<file path="src/rtl/sobol_stream_sched.sv">
// Round-robin burst scheduler streaming samples from one shared Sobol generator.
// Build option SOBOL_SKIP_ZERO_EN: start the sequence at idx=1 so the all-zero point is skipped.
module sobol_stream_sched #(
  parameter logic [1023:0] DVA = {
    32'hFFFFFFFF, 32'hAAAAAAAA, 32'hCCCCCCCC, 32'h88888888,
    32'hF0F0F0F0, 32'hA0A0A0A0, 32'hC0C0C0C0, 32'h80808080,
    32'hFF00FF00, 32'hAA00AA00, 32'hCC00CC00, 32'h88008800,
    32'hF000F000, 32'hA000A000, 32'hC000C000, 32'h80008000,
    32'hFFFF0000, 32'hAAAA0000, 32'hCCCC0000, 32'h88880000,
    32'hF0F00000, 32'hA0A00000, 32'hC0C00000, 32'h80800000,
    32'hFF000000, 32'hAA000000, 32'hCC000000, 32'h88000000,
    32'hF0000000, 32'hA0000000, 32'hC0000000, 32'h80000000
  },
  parameter int unsigned LEN_W = 8
) (
  input  logic               clk,
  input  logic               rst_n,
  input  logic [3:0]         req,
  input  logic [4*LEN_W-1:0] req_len,
  input  logic               restart,
  output logic [3:0]         gnt,
  output logic               out_valid,
  input  logic               out_ready,
  output logic [31:0]        out_data,
  output logic [1:0]         out_id,
  output logic               out_last,
  output logic               busy
);

`ifdef SOBOL_SKIP_ZERO_EN
  localparam logic [31:0] INIT_IDX = 32'd1;
  localparam logic [31:0] INIT_SMP = DVA[31:0];
`else
  localparam logic [31:0] INIT_IDX = '0;
  localparam logic [31:0] INIT_SMP = '0;
`endif

  localparam logic [LEN_W:0] REM_ONE  = {{LEN_W{1'b0}}, 1'b1};
  localparam logic [LEN_W:0] REM_FULL = {1'b1, {LEN_W{1'b0}}};

  typedef enum logic {IDLE, RUN} state_t;

  state_t           state_q, state_d;
  logic [1:0]       rr_q, rr_d;
  logic [31:0]      idx_q, idx_d;
  logic [31:0]      smp_q, smp_d;
  logic [LEN_W:0]   rem_q, rem_d;
  logic [1:0]       id_q, id_d;
  logic [3:0]       gnt_q, gnt_d;

  logic             grant_any;
  logic [1:0]       grant_id;
  logic [1:0]       cand;
  logic [4:0]       kbit;
  logic [31:0]      dv_sel;
  logic [LEN_W-1:0] len_arr [4];
  logic [LEN_W-1:0] len_sel;

  // Scan offsets high to low so the offset closest to the pointer wins.
  always_comb begin
    grant_any = 1'b0;
    grant_id  = rr_q;
    cand      = rr_q;
    for (int unsigned o = 4; o > 0; o--) begin
      cand = rr_q + 2'(o - 1);
      if (req[cand]) begin
        grant_any = 1'b1;
        grant_id  = cand;
      end
    end
  end

  // Lowest zero bit of idx; an all-ones idx leaves kbit at 0.
  always_comb begin
    kbit = '0;
    for (int unsigned i = 32; i > 0; i--) begin
      if (!idx_q[i-1]) kbit = 5'(i - 1);
    end
    dv_sel = DVA[{kbit, 5'd0} +: 32];
  end

  always_comb begin
    for (int unsigned i = 0; i < 4; i++) begin
      len_arr[i] = req_len[i*LEN_W +: LEN_W];
    end
    len_sel = len_arr[grant_id];
  end

  always_ff @(posedge clk or negedge rst_n) begin
    if (!rst_n) begin
      state_q <= IDLE;
      rr_q    <= '0;
      idx_q   <= INIT_IDX;
      smp_q   <= INIT_SMP;
      rem_q   <= '0;
      id_q    <= '0;
      gnt_q   <= '0;
    end else begin
      state_q <= state_d;
      rr_q    <= rr_d;
      idx_q   <= idx_d;
      smp_q   <= smp_d;
      rem_q   <= rem_d;
      id_q    <= id_d;
      gnt_q   <= gnt_d;
    end
  end

  always_comb begin
    state_d = state_q;
    rr_d    = rr_q;
    idx_d   = idx_q;
    smp_d   = smp_q;
    rem_d   = rem_q;
    id_d    = id_q;
    gnt_d   = '0;
    case (state_q)
      IDLE: begin
        if (restart) begin
          idx_d = INIT_IDX;
          smp_d = INIT_SMP;
        end
        if (grant_any) begin
          gnt_d   = 4'b0001 << grant_id;
          id_d    = grant_id;
          rr_d    = grant_id + 2'd1;
          rem_d   = (len_sel == '0) ? REM_FULL : {1'b0, len_sel};
          state_d = RUN;
        end
      end
      RUN: begin
        if (out_ready) begin
          idx_d = idx_q + 32'd1;
          smp_d = smp_q ^ dv_sel;
          rem_d = rem_q - REM_ONE;
          if (rem_q == REM_ONE) state_d = IDLE;
        end
      end
      default: state_d = IDLE;
    endcase
  end

  always_comb begin
    out_valid = (state_q == RUN);
    busy      = (state_q == RUN);
    out_last  = (rem_q == REM_ONE);
    gnt       = gnt_q;
    out_id    = id_q;
    out_data  = smp_q;
  end

endmodule

</file>
<file path="config.mk">
export PLATFORM = asap7
export DESIGN_NAME = sobol_stream_sched
export DESIGN_NICKNAME = d
export VERILOG_FILES = /design/src/rtl/sobol_stream_sched.sv
export SDC_FILE = /design/constraint.sdc
export NUM_CORES = 1
export LEC_CHECK = 0
export BUFFER_PORTS_ARGS = -buffer_cell BUFx4_ASAP7_75t_R
export CAP_MARGIN = 20
export CORE_MARGIN = 3
export CORE_UTILIZATION = 30
export CORNER = BC
export CTS_CLUSTER_SIZE = 30
export DETAILED_ROUTE_END_ITERATION = 12
export SYNTH_ARGS = -nofsm -noshare
export SYNTH_HDL_FRONTEND = slang
export SYNTH_SLANG_ARGS = --single-unit
</file>
<file path="constraint.sdc">
# times in ps, capacitances in fF
create_clock -name clk -period 695 [get_ports clk]
set_input_delay 0 -clock clk [delete_from_list [all_inputs] [get_ports clk]]
set_output_delay 0 -clock clk [all_outputs]
set_load 5 [all_outputs]
</file>
==> results of run 1 <==
-- final cells by class --
class | instances | area [µm²]
repair buffers | 96 | 9.346
clock inverters | 6 | 0.7727
multi-input cells | 403 | 40.52
inverters | 101 | 4.418
tie cells | 82 | 3.587
flip-flops and latches | 82 | 31.08
clock buffers | 10 | 1.094
fillers | 1296 | 157.8
well taps | 116 | 3.383
-- stage by stage --
step,cell area (µm²),worst slack [ps],util,std cells,total power (µW)
finish,94.20,294.1,0.3738,896,438.1
global route,94.20,273.7,0.3738,896,453.3
CTS,94.20,294.5,0.3738,896,440.5
detailed placement,91.24,294.6,0.3621,865,326.3
global placement,91.24,302.4,0.3621,865,326.0
floorplan,81.62,421.4,-,695,287.8
-- state kept, by name (all words and copies together), names as in the netlist --
register / count
idx_q: 32
out_data: 32
rem_q: 9
gnt: 4
out_id: 2
rr_q: 2
busy: 1
-- cell families after synthesis --
kind of cell | Yosys count | synth area share
xor gates and xnor gates | 10 | 0.02054
and+or+nand+nor | 226 | 0.2715
other | 1 | 0.0005602
AOI/OAI and AO/OA | 167 | 0.2269
buffers and inverters | 128 | 0.08235
DFF | 82 | 0.3981
-- cell usage in the layout (no fill, tap or decap), drive strengths merged, types with 2 or more instances in the layout --
| cell | n |
|---|---|
| INV | 106 |
| AO32 | 5 |
| AND2 | 32 |
| OR2 | 16 |
| AOI22 | 4 |
| OR5 | 9 |
| AO31 | 2 |
| TIEHI | 82 |
| AO21 | 73 |
| BUF | 106 |
| AND4 | 9 |
| NAND2 | 35 |
| XOR2 | 5 |
| OR3 | 26 |
| DFFASRHQN | 82 |
| AND3 | 50 |
| OA21 | 24 |
| AO22 | 5 |
| XNOR2 | 5 |
| OAI21 | 17 |
| AOI21 | 10 |
| AND5 | 3 |
| NOR2 | 22 |
| OAI22 | 3 |
| OA211 | 21 |
| OR4 | 23 |
-- layer usage --
layer,share of wire,vias up
M2,0.39,3264
M7,0,-
M1,-,2351
M5,0.028,0
M3,0.45,284
M4,0.13,56
M6,0,0
-- where the power goes --
group	leakage (µW)	total, µW	switching [µW]	internal (µW)
logic	0.0439	146	79.9	65.8
clock network	0.00127	114	70.3	43.8
registers	0.00916	178	23.0	155
-- worst min path at each step --
stage	startpoint	end	cells past startpoint
6_report	req[2]	gnt[0]	4
5_1_grt	req[1]	gnt[0]	4
4_1_cts	req[2]	gnt[0]	4
3_5_place_dp	out_ready	busy	3
3_3_place_gp	out_ready	busy	3
2_1_floorplan	rst_n	busy	0
-- worst min-delay path, delay by kind of cell --
kind,cells,cell delay [ps]
AO/OA/AOI/OAI,2,33
buffers and inverters,1,18
AND/OR/NAND/NOR,1,14
==> results.json, run 1 <==
{
  "status": "completed",
  "crit_fanout": 24,
  "area_growth_pct": 20.65,
  "critPathKind": "flop to flop",
  "nNetsFinal": 815,
  "fin_crit_ps": 400.9,
  "grt_pass1_vias": 5245,
  "endpoint_kind": "flop",
  "ioPinCount": 81,
  "clk_pin_slew_worst_paths_ps": 20,
  "grt.m3_usage": 0.08293,
  "clock-sinks": 82,
  "setup_violations": 0,
  "reg2reg_depth": 8,
  "r2r_start": "busy",
  "ys_async_sr_fraction": 1.000,
  "m2_usage": 0.1004,
  "grt_util_all_layers": 0.04554,
  "yosys_register_bits": 82,
  "p_leak_uw": 0.05433,
  "yosys-top-cells-count": "INVx1, DFFASRHQNx1, AO21x1, AND3x1, NAND2x1",
  "synth.most_common_cell": "INVx1",
  "htree_num_levels": 3,
  "hold_slack_ps": 1.857,
  "drc_errors": 0,
  "grt.m4_usage": 0.02838,
  "grt_overflow_total": 0,
  "start_util": 0.3098,
  "path_cells": "INVx1 -> NAND2x1 -> NAND2x1 -> AND4x1 -> INVx1 -> AO21x1 -> OAI21x1 -> AO21x1",
  "vias": 5955,
  "drt_iter0_drc": 175,
  "layout-drive-gt1-share": 0.2987,
  "num_antenna_cells": 0,
  "crit_slowest_cell": "DFFASRHQNx1",
  "cts_hold_buf": 15,
  "busiest_layer": "M2",
  "syn-mean-instance-area_um2": 0.1272,
  "max_freq_mhz": 2494,
  "synth_cell_types": 40,
  "wl_mm": 1.874,
  "coreArea_um2": 252.0,
  "worst_pin_slew_ps": 220.3,
  "hold_viol": 0,
  "viasPerCell": 6.646,
  "synth.area.top_cells": "DFFASRHQNx1, AO21x1, INVx1",
  "die_area_um2": 489.8,
  "cts.path.max_buffers": 2,
  "place_hpwl_mm": 1.412,
  "synth-main-ff-cell": "DFFASRHQNx1",
  "syn-instance-count": 614,
  "m2Wirelength_um": 725,
  "antenna_left": 0,
  "cts_setup_buffers": 0,
  "vdd_ir_drop_max_mv": 1.918,
  "yosysWarningCount": 1,
  "max_stage_delay_ps": 99,
  "path_delay_family": "simple AND/OR/NAND/NOR gates",
  "slew_viol_final": 0,
  "cp-startpoint": "busy",
  "critPathRequiredTime_ps": 743,
  "insertion_delay_ps": 50,
  "maxCapViolCount": 0,
  "rrSetupSlack_ps": 294,
  "wl_m4_um": 244,
  "power_density_mw_per_mm2": 4650,
  "syn_area_um2": 78.08,
  "hp-class": "primary input to flop",
  "synth_top_cell_by_area": "DFFASRHQNx1",
  "die-height_um": 22.13,
  "tns_ps": 0,
  "ys_seq_area_frac": 0.3981,
  "synth_top_area_frac": 0.3981,
  "gp_congestion": 0.5421,
  "root_buffer": "BUFx4",
  "setup.worst_path.start_class": "flop",
  "grt_pass1_wl_mm": 2.859,
  "r2r-end": "rem_q[8]",
  "cts-resized-gates": 0,
  "finClkSkew_ps": 4.329,
  "cp-endpoint": "rem_q[8]",
  "grt_max_degree": 62,
  "drt_first_pass_iters": 4,
  "critPathArrivalTime_ps": 449,
  "max-slew-margin-rel": 0.3116,
  "core.rowCount": 58,
  "path_buf_inv": 2,
  "die_w_um": 22.13,
  "numCtsBuffers": 9,
  "crit_cells": 8,
  "wl_m3_um": 851,
  "portBuffers": 80,
  "post-route-period-util": 0.5769,
  "rsz0062_at_grt": "false",
  "wire_per_inst_um": 2.092,
  "cts_tree": "built"
}
(Power assumes the default switching activity.)
==> inputs of run 2 (changes only) <==
Settings changed: ABC_AREA from default to 1.
Clock period 695 ps to 329 ps, I/O delays scaled along.
==> results.json, run 2 <==
{
  "root_buffer": "BUFx4",
  "place_hpwl_mm": 1.505,
  "endpoint_kind": "flop",
  "numCtsBuffers": 9,
  "status": "completed",
  "finClkSkew_ps": 4.220,
  "drc_errors": 0,
  "grt_pass1_wl_mm": 3.108,
  "hp-class": "primary input to flop",
  "grt.m3_usage": 0.09034,
  "clock-sinks": 82,
  "register_area_um2": 31.08,
  "place_area_um2": 95.82,
  "cts.path.max_buffers": 2,
  "wl_mm": 1.977,
  "insertion_delay_ps": 50,
  "combPwrFrac": 0.604,
  "yosys-top-cells-count": "INVx1, DFFASRHQNx1, AO21x1, AND3x1, NOR2x1",
  "gp_congestion": 0.5356,
  "fin_crit_ps": 317.6,
  "viasPerCell": 6.321,
  "syn-instance-count": 648,
  "critPathRequiredTime_ps": 365,
  "setup.worst_path.start_class": "flop",
  "layout-drive-gt1-share": 0.2688,
  "area_growth_pct": 23.63,
  "critPathKind": "flop to flop",
  "synth_top_area_frac": 0.3849,
  "antenna_left": 0,
  "swShare": 0.4480,
  "start_util": 0.3098,
  "ys_seq_area_frac": 0.3849,
  "grt_pass1_vias": 5816,
  "num_antenna_cells": 0,
  "hold_viol": 0,
  "power.internal_uw": 1157,
  "path_buf_inv": 3,
  "drt_iter0_drc": 115,
  "power_density_mw_per_mm2": 21000,
  "vdd_ir_drop_max_mv": 5.502,
  "max_stage_delay_ps": 45,
  "p_seq_frac": 0.275,
  "path_delay_family": "simple AND/OR/NAND/NOR gates",
  "syn_area_um2": 80.76,
  "maxCapViolCount": 0,
  "synth.area.top_cells": "DFFASRHQNx1, AO21x1, AND3x1",
  "grt_max_degree": 46,
  "hold_slack_ps": 5.721,
  "clkPwrFrac": 0.121,
  "ioPinCount": 81,
  "portBuffers": 80,
  "nNetsFinal": 887,
  "coreArea_um2": 260.6,
  "synth_cell_types": 37,
  "busiest_layer": "M2",
  "tns_ps": 0,
  "setup_violations": 0,
  "vias": 6131,
  "synth_top_cell_by_area": "DFFASRHQNx1",
  "worst_pin_slew_ps": 166.8,
  "yosysWarningCount": 1,
  "grt.m4_usage": 0.03340,
  "max_freq_mhz": 3148,
  "core.rowCount": 59,
  "ys_async_sr_fraction": 1.000,
  "final_cell_area_um2": 99.84,
  "die_w_um": 22.41,
  "yosys_register_bits": 82,
  "fill_cells": 1367,
  "cts_tree": "built",
  "crit_slowest_cell": "DFFASRHQNx1",
  "multiInputGateArea_um2": 42.75,
  "post-route-period-util": 0.9655,
  "rsz0062_at_grt": "false",
  "slew_viol_final": 0,
  "p_switching_uw": 939.3,
  "grt_overflow_total": 0,
  "m2_usage": 0.1017,
  "final_common_cell": "INVx1",
  "path_common_cell": "AO21x1",
  "htree_num_levels": 3,
  "max-slew-margin-rel": 0.4788,
  "clk_pin_slew_worst_paths_ps": 20,
  "crit_fanout": 9,
  "wire_per_inst_um": 2.038,
  "drt_first_pass_iters": 4,
  "syn-mean-instance-area_um2": 0.1246,
  "die_area_um2": 502.1,
  "path_cells": "BUFx6f -> AND2x4 -> AO21x1 -> NOR2x1 -> INVx1 -> OA211x2 -> OR2x2 -> AND2x4 -> BUFx4f -> AO21x1 -> AO21x1 -> AND2x2 -> NOR2x1 -> AND3x1 -> OA21x2",
  "synth-main-ff-cell": "DFFASRHQNx1",
  "fin_util": 0.3831,
  "final_cell_mix": "INVx1, BUFx4, DFFASRHQNx1, TIEHIx1, AO21x1",
  "critPathArrivalTime_ps": 354,
  "p_leak_uw": 0.05542,
  "die-height_um": 22.41,
  "grt_util_all_layers": 0.04793,
  "synth.most_common_cell": "INVx1"
}
run 2: through the flow:
stage	cells	power [µW]	setup slack [ps]
2_1_floorplan	729	1624	32.19
3_3_place_gp	926	1819	13.47
3_5_place_dp	926	1824	11.31
4_1_cts	969	2107	7.147
5_1_grt	970	2187	1.332
6_report	970	2097	11.36
run 2: kinds of logic after synthesis:
kind of cell,synth area share
compound gates,0.2455
flops,0.3849
buf+inv,0.08684
other cells,0.0005416
simple gates,0.2723
xor+xnor,0.009930
run 2: layout make-up:
type / count / area share
inverter: 118 / 0.05301
tap: 118 / 0.03446
multi-input combinational: 428 / 0.4282
clock inverter: 5 / 0.004235
timing repair buffer: 126 / 0.1196
clock buffer: 11 / 0.01329
sequential: 82 / 0.3113
tie: 82 / 0.03592
run 2: metal layers:
layer | up-vias | wire (µm) | share of wire
M3 | 266 | 909 | 0.46
M1 | 2449 | - | -
M2 | 3377 | 753 | 0.38
M5 | 0 | 34 | 0.017
M7 | - | 0 | 0
M4 | 39 | 280 | 0.14
M6 | 0 | 0 | 0
run 2: worst min-delay path, cell delays in order:
cell and delay (ps):
BUFx2 11, BUFx4 18, BUFx2 15, AND3x1 12, AO21x1 12
run 2: worst paths after layout:
| path | start | end | slack (ps) | cells past startpoint |
|---|---|---|---|---|
| setup / recovery | rr_q[0] | rem_q[8] | 11 | 15 |
| hold / removal | out_ready | idx_q[0] | 6 | 5 |
| setup reg to reg | rr_q[0] | rem_q[8] | 11 | 15 |
| hold reg to reg | out_id[0] | out_id[0] | 40 | 1 |
| max in group asynchronous | rst_n | idx_q[26] | 229 | 7 |
| min in group asynchronous | rst_n | rem_q[7] | 13 | 6 |
run 2: power groups by stage:
stage	clock network, µW	registers, µW	logic [µW]
6_report	253	576	1270
4_1_cts	260	576	1270
3_3_place_gp	0	586	1230
3_5_place_dp	0	585	1240
2_1_floorplan	0	580	1040
5_1_grt	269	584	1330
run 2: what timing repair did:
item                                    CTS  global route
setup buffers                             0             1
hold buffers                             27             0
endpoints found under the setup margin    0             5
gates resized for setup                   0             4
endpoints found under the hold margin    93             0
==> inputs of run 3 (changes only) <==
==> constraint.sdc (replaced) <==
# times in ps, capacitances in fF
create_clock -name clk -period 329 [get_ports clk]
set_input_delay 16.45 -clock clk [delete_from_list [all_inputs] [get_ports clk]]
set_output_delay 16.45 -clock clk [all_outputs]
set_load 5 [all_outputs]
==> results.json, run 3 (synthesized netlist as in run 2, its figures left out) <==
{
  "status": "completed",
  "numCtsBuffers": 9,
  "layout-drive-gt1-share": 0.2503,
  "m2Wirelength_um": 746,
  "core.rowCount": 59,
  "coreArea_um2": 260.6,
  "setup_violations": 0,
  "htree_num_levels": 3,
  "die-height_um": 22.41,
  "drt_first_pass_iters": 4,
  "path_cells": "BUFx6f -> AND2x4 -> AO21x1 -> NOR2x1 -> INVx1 -> OA211x2 -> OR2x2 -> AND2x4 -> BUFx4f -> AO21x1 -> AO21x1 -> AND2x2 -> NOR2x1 -> AND3x1 -> OA21x2",
  "ioPinCount": 81,
  "vdd_ir_drop_max_mv": 5.497,
  "critPathRequiredTime_ps": 365,
  "die_w_um": 22.41,
  "max_freq_mhz": 3147,
  "max-slew-margin-rel": 0.04598,
  "path_buf_inv": 3,
  "viasPerCell": 6.384,
  "drt_iter0_drc": 112,
  "grt_max_degree": 83,
  "path_common_cell": "AO21x1",
  "die_area_um2": 502.1,
  "max_stage_delay_ps": 45,
  "wl_m4_um": 269,
  "final_common_cell": "INVx1",
  "cts_tree": "built",
  "rrSetupSlack_ps": 11,
  "tns_ps": 0,
  "grt_pass1_vias": 5663,
  "power_density_mw_per_mm2": 21040,
  "drc_errors": 0,
  "clk_pin_slew_worst_paths_ps": 20,
  "start_util": 0.3098,
  "area_growth_pct": 21.74,
  "clock-sinks": 82,
  "p_leak_uw": 0.05434,
  "hold_viol": 0,
  "wl_mm": 1.936,
  "insertion_delay_ps": 50,
  "place_hpwl_mm": 1.505,
  "antenna_left": 0,
  "path_delay_family": "simple AND/OR/NAND/NOR gates",
  "critPathKind": "flop to flop",
  "wl_m3_um": 887,
  "setup.worst_path.start_class": "flop",
  "fin_crit_ps": 317.8,
  "worst_pin_slew_ps": 305.3,
  "final_cell_mix": "INVx1, BUFx4, DFFASRHQNx1, TIEHIx1, AO21x1",
  "grt_overflow_total": 0,
  "root_buffer": "BUFx4",
  "portBuffers": 80,
  "endpoint_kind": "flop",
  "fin_util": 0.3772,
  "gp_congestion": 0.5356,
  "cts.path.max_buffers": 2,
  "grt_util_all_layers": 0.04672,
  "maxCapViolCount": 0,
  "crit_slowest_cell": "DFFASRHQNx1",
  "critPathArrivalTime_ps": 354,
  "grt_pass1_wl_mm": 3.036,
  "num_antenna_cells": 0,
  "wire_per_inst_um": 2.040,
  "post-route-period-util": 0.9659,
  "vias": 6058,
  "hp-class": "primary input to flop",
  "finClkSkew_ps": 4.210,
  "rsz0062_at_grt": "false",
  "slew_viol_final": 0,
  "nNetsFinal": 866,
  "crit_fanout": 9
}
==> run 3: cell count changes in the layout (fill, tap and decap cells not counted) <==
cell and delta:
BUFx2 -21
==> run 3: path summary, 6_finish.rpt <==
| path | start | endpoint | cells past startpoint |
|---|---|---|---|
| max | rr_q[0] | rem_q[8] | 15 |
| min reg2reg | out_id[0] | out_id[0] | 1 |
| max reg2reg | rr_q[0] | rem_q[8] | 15 |
| max in group asynchronous | rst_n | out_data[2] | 4 |
| min in group asynchronous | rst_n | idx_q[17] | 4 |
| min | req_len[1] | rem_q[1] | 4 |
==> run 3: repair_timing <==
item	CTS	global route
setup buffers	0	1
endpoints found under the setup margin	0	5
resized for setup	0	4
endpoints found under the hold margin	25	7
hold buffers	4	2
==> run 3: layer usage <==
metal  global-route usage  part of all wire
M2                0.09956              0.39
M4                0.03355              0.14
M6                      0                 0
M7                      0                 0
M5               0.009350             0.017
M3                0.08674              0.46
==> run 3: layout make-up <==
class,instances,area [µm²]
clock buffers,11,1.327
clock inverters,5,0.4228
fillers,1359,162.3
inverters,118,5.293
multi-input cells,428,42.75
flip-flops and latches,82,31.08
well taps,118,3.441
tie cells,82,3.587
repair buffers,105,10.41
==> run 3: power breakdown <==
part           total (µW)  internal, µW  switching (µW)
Clock                 254           109             145
Sequential            577           460             117
Combinational        1240           567             670
==> run 3: per-stage QoR <==
stage               hold slack (ps)  cells  cell area [µm²]  setup slack, ps  total power, µW
floorplan                   -0.4535    729            84.30            32.19             1624
global placement              40.19    926            95.82            13.47             1819
detailed placement            40.05    926            95.82            11.31             1824
CTS                          0.1243    946            97.86            7.147             2078
global route                 0.7037    949            98.31            1.331             2157
finish                        2.668    949            98.31            11.22             2068
==> run 3: tightest hold or removal path: stages <==
cell     delay [ps]
BUFx4            16
OA21x2           18
OAI21x1           9
AOI22x1           6
